<file path="src/rtl/fwd_hazard_unit.sv">
`default_nettype none
// ============================================================================
//  Module   : fwd_hazard_unit
//  Purpose  : ID/EX operand-forwarding select generation and load-use stall
//             control with a saturating stall-cycle counter.
//  Revision : 1.0  initial release
// ============================================================================
module fwd_hazard_unit #(
   parameter int  NREAD    = 2,
   parameter int  NSTAGE   = 3,
   parameter int  REGW     = 5,
   parameter int  LOAD_LAT = 1,
   parameter int  CNTW     = 16,
   localparam int SELW     = $clog2(NSTAGE + 2)
) (
   input  logic                   clk,
   input  logic                   rstn,
   input  logic                   id_valid,
   input  logic [NREAD*REGW-1:0]  id_rs,
   input  logic [NREAD-1:0]       id_use,
   input  logic [NREAD-1:0]       id_imm_sel,
   input  logic [NSTAGE*REGW-1:0] src_rd,
   input  logic [NSTAGE-1:0]      src_wen,
   input  logic [NSTAGE-1:0]      src_isload,
   input  logic                   flush,
   input  logic                   clr_cnt,
   output logic [NREAD*SELW-1:0]  fwd_sel,
   output logic                   stall,
   output logic                   bubble,
   output logic [CNTW-1:0]        stall_cnt
);

   localparam logic [SELW-1:0] C_SEL_IMM = '1;
   localparam logic [CNTW-1:0] C_CNT_MAX = '1;

   logic [NREAD-1:0]      w_hit;
   logic [NREAD-1:0]      w_hit_load;
   logic [SELW-1:0]       w_hit_sel [NREAD];
   logic [NREAD*SELW-1:0] w_next_sel;
   logic                  w_hazard;
   logic                  w_squash;

   logic [NREAD*SELW-1:0] r_fwd_sel;
   logic                  r_bubble;
   logic [CNTW-1:0]       r_stall_cnt;

   // Scan oldest to youngest so the youngest matching stage is the one kept.
   always_comb begin : p_match
      for (int i = 0; i < NREAD; i++) begin
         w_hit[i]      = 1'b0;
         w_hit_load[i] = 1'b0;
         w_hit_sel[i]  = '0;
         for (int k = NSTAGE - 1; k >= 0; k--) begin
            if (src_wen[k] &&
                (src_rd[k*REGW +: REGW] == id_rs[i*REGW +: REGW]) &&
                (id_rs[i*REGW +: REGW] != '0)) begin
               w_hit[i]      = 1'b1;
               w_hit_sel[i]  = SELW'(k + 1);
               w_hit_load[i] = src_isload[k] && (k < LOAD_LAT);
            end
         end
      end
   end

   always_comb begin : p_select
      w_hazard   = 1'b0;
      w_next_sel = '0;
      for (int i = 0; i < NREAD; i++) begin
         if (id_imm_sel[i]) begin
            w_next_sel[i*SELW +: SELW] = C_SEL_IMM;
         end else if (id_use[i] && w_hit[i]) begin
            w_next_sel[i*SELW +: SELW] = w_hit_sel[i];
         end
         if (id_valid && id_use[i] && !id_imm_sel[i] && w_hit_load[i]) begin
            w_hazard = 1'b1;
         end
      end
   end

   // Gated by rstn so the stall drops the instant reset is asserted.
   assign stall    = rstn & w_hazard & ~flush;
   assign w_squash = flush | stall | ~id_valid;

   always_ff @(posedge clk or negedge rstn) begin
      if (!rstn) begin
         r_fwd_sel   <= '0;
         r_bubble    <= 1'b1;
         r_stall_cnt <= '0;
      end else begin
         if (w_squash) begin
            r_fwd_sel <= '0;
            r_bubble  <= 1'b1;
         end else begin
            r_fwd_sel <= w_next_sel;
            r_bubble  <= 1'b0;
         end
         if (clr_cnt) begin
            r_stall_cnt <= '0;
         end else if (stall && (r_stall_cnt != C_CNT_MAX)) begin
            r_stall_cnt <= r_stall_cnt + CNTW'(1);
         end
      end
   end

   assign fwd_sel   = r_fwd_sel;
   assign bubble    = r_bubble;
   assign stall_cnt = r_stall_cnt;

endmodule
`default_nettype wire

</file>
<file path="config.mk">
export PLATFORM = ihp-sg13g2
export DESIGN_NAME = fwd_hazard_unit
export DESIGN_NICKNAME = d
export VERILOG_FILES = /design/src/rtl/fwd_hazard_unit.sv
export SDC_FILE = /design/constraint.sdc
export NUM_CORES = 1
export LEC_CHECK = 0
export BUFFER_PORTS_ARGS = -buffer_cell sg13g2_buf_2
export CAP_MARGIN = 0
export CORE_MARGIN = 20
export CORE_UTILIZATION = 35
export CTS_CLUSTER_SIZE = 5
export DETAILED_ROUTE_END_ITERATION = 6
export PLACE_DENSITY = 0.67
export SLEW_MARGIN = 20
export SYNTH_ARGS = -nofsm -noshare
export SYNTH_HDL_FRONTEND = slang
export SYNTH_SLANG_ARGS = --single-unit
</file>
<file path="constraint.sdc">
create_clock -name clk -period 1.7 [get_ports clk]
set_input_delay 0.255 -clock clk [delete_from_list [all_inputs] [get_ports clk]]
set_output_delay 0.255 -clock clk [all_outputs]
set_load 0.02 [all_outputs]
</file>
## Yosys cells after proc, flatten, opt, wreduce, memory -nomap -nowiden

Index checks and enable logic that the tools add are counted.

| word-level totals | value |
|---|---|
| flip-flop bits (word level) | 23 |
| bits in latches | 0 |
| RAM bits | 0 |
| ROM bits | 0 |
| input port bits | 40 |
| output and inout port bits | 24 |
| logic and storage cells | 67 |
| memories | 0 |

| cells by class | value |
|---|---|
| add/subtract/negate cells | 1 |
| multiply operators | 0 |
| divide/modulo/power cells | 0 |
| $lt $le $gt $ge | 0 |
| equality and inequality tests | 7 |
| shift-type cells | 0 |
| muxes and demuxes | 24 |
| bitwise operators | 6 |
| reduce and logical (&&, ||, !) cells | 26 |

Operators with widths:

| operator | count |
|---|---|
| $mux W16 | 2 |
| $eq A5 B5 Y1 | 6 |
| $logic_and A1 B1 Y1 | 21 |
| $mux W3 | 6 |
| $add A16 B1 Y16 const B | 1 |
| $ne A16 B16 Y1 const B | 1 |
| $mux W1 | 11 |
| $reduce_bool A5 Y1 | 2 |
| $mux W2 | 4 |
| $mux W6 | 1 |
| $and A1 B1 Y1 | 2 |
| $logic_not A1 Y1 | 2 |
| $not A1 Y1 | 2 |
| $or A1 B1 Y1 | 2 |
| $reduce_bool A2 Y1 | 1 |

## Depth between registers and ports, before layout

Gate-level depths: netlist of run 1.

| logic depth | value |
|---|---|
| depth in word-level cells | 12 |
| gate-level depth with buffers | 7 |

## Least setup slack after synthesis of run 1

OpenSTA, ideal clock, no wires.

| timing path | value |
|---|---|
| path kind | flip-flop to flip-flop |
| start point | reg r_stall_cnt[0] (netlist: stall_cnt[0]) |
| end point | reg r_stall_cnt[12] (netlist: stall_cnt[12]) |
| arrival time | 1.144 ns |
| path slack | 0.434 ns |
| cell stages (with the launch flop) | 7 |
| path buffers | 1 |
| period minus slack after synthesis | 1.266 ns |
| cells stage by stage | dfrbpq_1 and4_1 and4_1 nand3_1 buf_4 nor4_2 mux2_1 |

| on the way | value |
|---|---|
| cells in the longest elaborated chain, start to end | 3 |

Ends and longest elaborated chain:

| element | RTL line | RTL |
|---|---|---|
| start: declaration | 45 | `logic [CNTW-1:0] r_stall_cnt;` |
| start signal: assignment | 100 | `r_stall_cnt <= r_stall_cnt + CNTW'(1);` |
| $add A16 B1 Y16 or $ne A16 B16 Y1 (tied branches) | 100, 99 |  |
| $mux W16 or $logic_and A1 B1 Y1 (tied branches) | 99 | `end else if (stall && (r_stall_cnt != C_CNT_MAX)) begin` |
| $mux W16 or $reduce_bool A2 Y1 (tied branches) | - |  |

Parallel ways exist; a longest one is shown, timed or not. The select of a mux whose other input is x is not followed.
A chain may end at the register's enable or synchronous reset.

## Final worst setup path of run 1

| timing path | value |
|---|---|
| start point | in id_rs[9] |
| end point | out stall |

| on the way | value |
|---|---|
| cells in the longest elaborated chain, start to end | 8 |

Ends and longest elaborated chain:

| element | RTL line | RTL |
|---|---|---|
| start: declaration | 19 | `input logic [NREAD*REGW-1:0] id_rs,` |
| $eq A5 B5 Y1 | 55 | `(src_rd[k*REGW +: REGW] == id_rs[i*REGW +: REGW]) &&` |
| $logic_and A1 B1 Y1 | 54 | `if (src_wen[k] &&` |
| $logic_and A1 B1 Y1 * | 55 |  |
| $mux W1 * | 54 |  |
| $logic_and A1 B1 Y1 * | 74 | `if (id_valid && id_use[i] && !id_imm_sel[i] && w_hit_load[i]) begin` |
| $mux W1 * | 74 |  |
| $and A1 B1 Y1 * (2 in a row) | 81 | `assign stall = rstn & w_hazard & ~flush;` |
| end: declaration | 28 | `output logic stall,` |

Every way passes the cells marked *; elsewhere a longest branch is shown, timed or not.

==> results of run 1 <==
-- cell families after synthesis --
family / count (synthesis) / synth area share (%)
buf+inv: 24 / 7.25
flops: 23 / 36.0
simple gates: 92 / 30.3
compound gates: 25 / 7.66
mux: 10 / 5.80
xor+xnor: 28 / 13.0
-- state kept, by name, indices dropped and copies added, names as in the netlist --
register,flops
fwd_sel,6
bubble,1
stall_cnt,16
-- layer usage --
layer,part of all wire (%),vias to the layer above,global-route usage [%]
Metal1,-,874,-
Metal2,54,659,13.6
Metal3,43,22,7.88
Metal4,2.7,0,0
Metal5,0,-,0
-- cells in the final DEF (no fill, tap or decap), types with 6 or more instances in the layout --
cell type / count
buf_2: 62
xor2_1: 24
dfrbpq_1: 23
inv_1: 18
nor2_1: 16
buf_1: 12
o21ai_1: 11
a21oi_1: 11
nor4_1: 10
nor2b_1: 10
mux2_1: 10
nand2_1: 9
and4_1: 8
nand3_1: 7
buf_4: 6
-- per-stage QoR --
step,cell area (um^2),utilization (%)
detailed placement,3660,42.9
floorplan,3130,-
CTS,3740,43.8
finish,3740,43.8
global route,3740,43.8
global placement,3660,42.9
-- final timing paths --
check                                     startpoint                        end  cells after the start
setup / recovery                            id_rs[9]                      stall                      7
hold / removal                         id_imm_sel[0]       fwd_sel[2]$_DFF_PN0_                      3
setup reg to reg            stall_cnt[0]$_DFFE_PN0P_  stall_cnt[12]$_DFFE_PN0P_                      6
hold reg to reg            stall_cnt[15]$_DFFE_PN0P_  stall_cnt[15]$_DFFE_PN0P_                      2
max in group asynchronous                       rstn       fwd_sel[1]$_DFF_PN0_                      3
min in group asynchronous                       rstn   stall_cnt[7]$_DFFE_PN0P_                      1
-- final cells by class --
type	instances	share of cell area, %
inverter	17	2.48
clock buffer	5	1.94
multi-input combinational	155	47.5
sequential	23	30.2
timing repair buffer	75	17.8
clock inverter	1	0.146
-- worst max-delay path, delay by kind of cell --
kind	cells	cell delay, ns
AOI/OAI and AO/OA	2	0.39
buffers and inverters	3	0.35
and+or+nand+nor	2	0.19
-- where the power goes --
part | total (mW) | switching (mW) | internal (mW)
combinational | 0.132 | 0.0711 | 0.0608
clock | 0.220 | 0.109 | 0.110
sequential | 0.738 | 0.000898 | 0.737
==> results.cfg, run 1 <==
[clocking]
clock-sinks = 23
clock_latency_ns = 0.19
clockBufferDepth = 2
cts-root-buf = buf_4
path_clk_slew_ns = 0.04
htree_levels = 2
cts_setup_buffers = 0
ctsResizeCount = 0
cts_hold_buf = 0
cts_tree = built
numCtsBuffers = 5

[yosys]
seq_area_frac_synth_pct = 36.0
ys_ff_latch = 23
synth_nets = 242
synthCells = 202
synthesis.area_um2 = 3130
synth_cell_type_count = 32
ys.warnings.count = 1
synth_top_area_share_pct = 36.0
synth_top_area_cell = dfrbpq_1
synth.most_common_cell = xor2_1
synth.top_cells.by_count = xor2_1, dfrbpq_1, inv_1
avgSynthCellArea_um2 = 15.5
ys.flop_type = dfrbpq_1
yosys-top-cells-area = dfrbpq_1, xor2_1, mux2_1, and4_1, nor2_1

[power]
irDropWorstVdd_mv = 1.86
total_power_mw = 1.09
power.leakage_nw = 310
p_per_area_nw_per_um2 = 292

[global_route]
antenna_found_initial = 0
grt_usage_pct = 5.20
grt_start_max_net_pins = 9
grt_pass1_vias = 1634
grt_overflow = 0
grt_pass1_wl_mm = 10.3

[worst_setup_path]
path_class = in2out
crit_chain = buf_2, or2_1, a221oi_1, a22oi_1, buf_2, nor2_1, buf_2
crit_required_ns = 1.44
critPathSlowestCell = a221oi_1
cp_max_fo = 6
worstPathArrival_ns = 1.18
critical_path.startpoint_type = input port
critPathMostFrequentCell = buf_2
slowest_delay_ns = 0.25
r2r_slack_ns = 0.29
endpoint_kind = output port

[timing]
fin_hold_ws_ns = 0.253
post-route-period-util_pct = 84.6
fmax_mhz = 695
hold_viol = 0
setup_ws_ns = 0.261
drv_fanout = 0
slew_headroom_pct = 87.8
clock_skew_ns = 0.00363
setup_tns_ns = 0
worstMarginPinSlew_ns = 0.307
grt_setup_unrepaired = no
setup_viol = 0
fin_crit_ns = 1.44
drv_slew = 0

[final_layout]
final_cells = 276
fillers = 557
synthToLayoutAreaGrowth_pct = 19.4
drive_gt1_share_pct = 27.2
diodes = 0
multi_input_area_um2 = 1770
seq_area_um2 = 1130
final_nets = 317

[placed_design]
hpwl_mm = 5.65
gp_congestion = 0.574
place_ws_ns = 0.153
port_buffers = 61
placed_cells = 270

[die]
tap_cells = 0
core-area_um2 = 8530
die-height_um = 135
dieArea_um2 = 18100
die_width_um = 135
num_rows = 24
start_util_pct = 36.6
boundaryPins = 64

[routing]
postRouteAntennaNets = 0
routedWlPerCell_um = 24.0
drc = 0
drt-total-wl_mm = 6.63
via_count = 1555
metal3_length_mm = 2.86
wl_metal2_mm = 3.58
dr.first_iter.drc_count = 102
metal4_length_um = 182
via_per_inst = 5.63
first_pass_iters = 4

[run_status]
outcome = complete, no violations

[min_path]
holdCritPathClass = in2reg

[flow_run]
cap_violations = 0
(Power assumes the default switching activity.)
==> run 2: changes to the inputs <==
--- a/config.mk
+++ b/config.mk
@@ -5,6 +5,7 @@
 export SDC_FILE = /design/constraint.sdc
 export NUM_CORES = 1
 export LEC_CHECK = 0
+export ABC_AREA = 1
 export BUFFER_PORTS_ARGS = -buffer_cell sg13g2_buf_2
 export CAP_MARGIN = 0
 export CORE_MARGIN = 20
==> constraint.sdc (replaced) <==
create_clock -name clk -period 1.4 [get_ports clk]
set_input_delay 0.21 -clock clk [delete_from_list [all_inputs] [get_ports clk]]
set_output_delay 0.21 -clock clk [all_outputs]
set_load 0.02 [all_outputs]
==> results.cfg, run 2 <==
[routing]
postRouteAntennaNets = 0
drt-total-wl_mm = 7.76
via_per_inst = 5.34
first_pass_iters = 4
dr.first_iter.drc_count = 94
drc = 0
via_count = 1939
routedWlPerCell_um = 21.4

[die]
core-area_um2 = 8010
num_rows = 23
start_util_pct = 37.3
die_width_um = 132
die-height_um = 132
tap_cells = 0
boundaryPins = 64
dieArea_um2 = 17500

[timing]
post-route-period-util_pct = 112
hold_viol = 0
grt_setup_unrepaired = yes
clock_skew_ns = 0.00412
fin_hold_ws_ns = 0.204
worstMarginPinSlew_ns = 0.219
drv_slew = 0
fin_crit_ns = 1.56
slew_headroom_pct = 91.3
fmax_mhz = 640
drv_fanout = 0
setup_ws_ns = -0.163
setup_viol = 16

[yosys]
synth.most_common_cell = nand2_1
synthesis.area_um2 = 2990
ys.warnings.count = 1
ys_ff_latch = 23
seq_area_frac_synth_pct = 37.7
synth_top_area_cell = dfrbpq_1
yosys-top-cells-area = dfrbpq_1, nand2_1, nor2_1, inv_1, nand3_1
avgSynthCellArea_um2 = 12.3
synth_cell_type_count = 24
synth_nets = 283
synth.top_cells.by_count = nand2_1, inv_1, nor2_1
synthCells = 243
synth_top_area_share_pct = 37.7
ys.flop_type = dfrbpq_1

[worst_setup_path]
critical_path.startpoint_type = register
r2r_end = stall_cnt[9]$_DFFE_PN0P_
crit_path_start = stall_cnt[0]$_DFFE_PN0P_
cp_max_fo = 6
r2r_slack_ns = -0.16
worstRegToRegCells = 12
worstPathArrival_ns = 1.64
endpoint_kind = register
r2r-start = stall_cnt[0]$_DFFE_PN0P_
crit_required_ns = 1.48
crit_end = stall_cnt[9]$_DFFE_PN0P_
path_class = reg2reg

[placed_design]
gp_congestion = 0.547
place_ws_ns = -0.141
hpwl_mm = 6.37
port_buffers = 61
placed_cells = 346

[final_layout]
drive_gt1_share_pct = 27.0
final_cell_mix = buf_2, buf_1, inv_1
synthToLayoutAreaGrowth_pct = 37.6
fillers = 491
final_nets = 402
diodes = 0
mostFrequentLayoutCell = buf_2
largest_reg_flops = 16
final_cells = 363

[clocking]
clockBufferDepth = 2
htree_levels = 2
cts_hold_buf = 0
clock_latency_ns = 0.19
clock-sinks = 23
path_clk_slew_ns = 0.05
cts-root-buf = buf_4
cts_tree = built
numCtsBuffers = 5

[run_status]
violations = negative setup slack
outcome = complete, but fails checks

[power]
power.leakage_nw = 262
total_power_mw = 1.37
irDropWorstVdd_mv = 2.78
p_per_area_nw_per_um2 = 334

[min_path]
holdCritPathClass = in2reg

[global_route]
antenna_found_initial = 0
grt_overflow = 0
grt_pass1_wl_mm = 12.1
grt_usage_pct = 6.06
grt_pass1_vias = 1924
grt_start_max_net_pins = 9

[flow_run]
cap_violations = 0
[run 2: changes by cell type after synthesis, moves of 10 or more]
cell     previous run  this run
nand2_1             9        47
inv_1              17        37
xor2_1             24         8
nand3_1             7        22
nor2_1             16        29
nor3_1              5        17
mux2_1             10         0
[run 2: timing repair]
action                     CTS  global route
pin swaps                    0             2
setup buffers                6             3
resized for setup            3            16
hold endpoints to repair     0             0
setup endpoints to repair   17            21
[run 2: kinds of logic (layout without fill, tap and decap cells)]
| kind of cell | count (synthesis) | after routing | share of synthesized area (%) |
|---|---|---|---|
| DFF | 23 | 23 | 37.7 |
| AOI/OAI and AO/OA | 24 | 24 | 7.83 |
| buffers and inverters | 42 | 162 | 8.26 |
| xor gates and xnor gates | 12 | 12 | 5.83 |
| and+or+nand+nor | 142 | 142 | 40.3 |
[run 2: worst min-delay path by stage]
stage,to,cells after the start,from,slack (ns)
after floorplan,bubble$_DFF_PN1_,0,rstn,0.31
after global placement,stall_cnt[15]$_DFFE_PN0P_,2,stall_cnt[15]$_DFFE_PN0P_,0.30
after detailed placement,stall_cnt[15]$_DFFE_PN0P_,2,stall_cnt[15]$_DFFE_PN0P_,0.31
after CTS,fwd_sel[5]$_DFF_PN0_,3,id_imm_sel[1],0.20
after global routing,fwd_sel[2]$_DFF_PN0_,3,id_imm_sel[0],0.21
final,fwd_sel[5]$_DFF_PN0_,3,id_imm_sel[1],0.20
[run 2: per-layer routing]
| metal | up-vias | global-route usage, % | wire (um) |
|---|---|---|---|
| Metal5 | - | 0 | 0 |
| Metal4 | 0 | 0 | 188 |
| Metal3 | 38 | 8.88 | 3170 |
| Metal1 | 1052 | - | - |
| Metal2 | 849 | 16.3 | 4400 |
[run 2: critical path: stages, from the launching register on]
cell,delay (ns)
dfrbpq_2,0.20
nand2_2,0.06
nor3_2,0.10
nand4_1,0.17
nor3_2,0.14
nand4_1,0.18
nor3_2,0.11
nand3_1,0.13
nand2_2,0.09
nand2_2,0.07
buf_4,0.10
nand2_1,0.04
nand2_1,0.06
[run 2: layout make-up]
class / count / area [um^2] / area share [%]
repair buffers: 117 / 1010 / 24.5
inverters: 37 / 205 / 4.99
clock inverters: 1 / 5.44 / 0.132
multi-input cells: 178 / 1670 / 40.7
flip-flops and latches: 23 / 1130 / 27.6
clock buffers: 7 / 87.1 / 2.12
[run 2: report_power, final]
part / internal, mW / switching [mW]
sequential: 0.895 / 0.00154
clock: 0.150 / 0.148
combinational: 0.0781 / 0.0987
[run 2: metrics by stage]
| step | util (%) | setup TNS (ns) | area (um^2) |
|---|---|---|---|
| floorplan | - | -2.87 | 2990 |
| global placement | 48.4 | -1.26 | 3880 |
| detailed placement | 48.4 | -2.36 | 3880 |
| CTS | 50.3 | -2.03 | 4030 |
| global route | 51.3 | -4.55 | 4110 |
| finish | 51.3 | -2.13 | 4110 |
==> run 3: changes to the inputs <==
--- a/config.mk
+++ b/config.mk
@@ -12,7 +12,7 @@
 export CORE_UTILIZATION = 35
 export CTS_CLUSTER_SIZE = 5
 export DETAILED_ROUTE_END_ITERATION = 6
-export PLACE_DENSITY = 0.67
+export PLACE_DENSITY = 0.64
 export SLEW_MARGIN = 20
 export SYNTH_ARGS = -nofsm -noshare
 export SYNTH_HDL_FRONTEND = slang
==> results.cfg, run 3 (same netlist as run 2, synthesis figures left out) <==
[run_status]
outcome = complete, but fails checks
violations = negative setup slack

[clocking]
cts_hold_buf = 0
clock_latency_ns = 0.20
numCtsBuffers = 5
clock-sinks = 23
htree_levels = 2
path_clk_slew_ns = 0.05
cts_tree = built
cts-root-buf = buf_4
clockBufferDepth = 2

[timing]
grt_setup_unrepaired = yes
drv_fanout = 0
setup_viol = 15
setup_ws_ns = -0.113
drv_slew = 0
clock_skew_ns = 0.00409
post-route-period-util_pct = 108
fin_crit_ns = 1.51
worstMarginPinSlew_ns = 0.241
slew_headroom_pct = 90.4
hold_viol = 0
fmax_mhz = 661

[final_layout]
largest_reg_flops = 16
mostFrequentLayoutCell = buf_2
final_nets = 404
drive_gt1_share_pct = 24.2
final_util_pct = 51.1
fin_area_um2 = 4100
diodes = 0
synthToLayoutAreaGrowth_pct = 37.2
final_cell_mix = buf_2, buf_1, nand2_1

[routing]
routedWlPerCell_um = 20.9
drc = 0
postRouteAntennaNets = 0
via_count = 1934
drt-total-wl_mm = 7.61
first_pass_iters = 4
dr.first_iter.drc_count = 83
via_per_inst = 5.31

[placed_design]
gp_congestion = 0.535
placed_area_um2 = 3900
hpwl_mm = 6.23
place_ws_ns = -0.113
port_buffers = 61

[global_route]
grt_pass1_wl_mm = 12.0
antenna_found_initial = 0
grt_usage_pct = 6.09
grt_start_max_net_pins = 9
grt_pass1_vias = 1965
grt_overflow = 0

[die]
start_util_pct = 37.3
boundaryPins = 64
tap_cells = 0
dieArea_um2 = 17500
num_rows = 23
die-height_um = 132
die_width_um = 132
core-area_um2 = 8010

[worst_setup_path]
crit_required_ns = 1.48
r2r-start = stall_cnt[0]$_DFFE_PN0P_
path_class = reg2reg
worstPathArrival_ns = 1.59
slowest_delay_ns = 0.20
endpoint_kind = register
crit_chain = nand2_2, nor3_2, nand4_1, buf_2, nor3_2, nand4_1, nor3_2, nand3_1, nand2_2, nand2_2, buf_4, nand2_1, nand2_1
critPathSlowestCell = dfrbpq_2
cp_max_fo = 7
cp_top_family = simple AND/OR/NAND/NOR gates
critical_path.startpoint_type = register
cp.buffers_inverters = 2
crit_path_start = stall_cnt[0]$_DFFE_PN0P_

[power]
p_per_area_nw_per_um2 = 333
irDropWorstVdd_mv = 2.05
power.leakage_nw = 256

[min_path]
holdCritPathClass = in2reg
min_from = id_imm_sel[0]

[flow_run]
cap_violations = 0
==> run 3: repair_timing <==
action	in CTS	in global routing
endpoints found under the setup margin	17	17
pin swaps	0	6
gates resized for setup	4	6
setup buffers	5	3
==> run 3: metal layers <==
metal   wire, um  track usage (%)
Metal5         1                0
Metal3      3290             9.47
Metal2      4140             15.7
Metal4       179                0
==> run 3: path summary, 6_finish.rpt <==
path	endpoint	slack (ns)	depth (start not counted)
setup / recovery	stall_cnt[8]$_DFFE_PN0P_	-0.11	13
hold / removal	fwd_sel[2]$_DFF_PN0_	0.20	3
setup reg to reg	stall_cnt[8]$_DFFE_PN0P_	-0.11	13
hold reg to reg	stall_cnt[7]$_DFFE_PN0P_	0.33	2
max in group asynchronous	stall_cnt[15]$_DFFE_PN0P_	0.67	3
min in group asynchronous	stall_cnt[3]$_DFFE_PN0P_	0.25	1
==> run 3: area by class of cell <==
class | count | area [um^2]
Clock buffer | 6 | 79.8
Multi-Input combinational cell | 178 | 1630
Timing Repair Buffer | 119 | 1040
Sequential cell | 23 | 1130
Inverter | 37 | 205
Clock inverter | 1 | 5.44
Fill cell | 529 | 3920
==> run 3: where the power goes <==
part | switching [mW] | internal (mW)
sequential | 0.00152 | 0.895
clock | 0.153 | 0.142
combinational | 0.0965 | 0.0776
==> run 3: worst reg2reg max path: stages (launching register included) <==
cell and delay, ns:
dfrbpq_2 0.20, nand2_2 0.06, nor3_2 0.09, nand4_1 0.10, buf_2 0.11, nor3_2 0.09
nand4_1 0.15, nor3_2 0.11, nand3_1 0.15, nand2_2 0.10, nand2_2 0.06, buf_4 0.10
nand2_1 0.04, nand2_1 0.05
==> run 3: through the flow <==
stage	power, mW	TNS [ns]	instances	hold WS (ns)
after floorplan	0.982	-2.87	243	0.307
after global placement	1.08	-1.38	349	0.306
after detailed placement	1.08	-1.83	349	0.305
after CTS	1.37	-1.46	361	0.194
after global routing	1.41	-4.32	364	0.196
final	1.37	-1.53	364	0.203
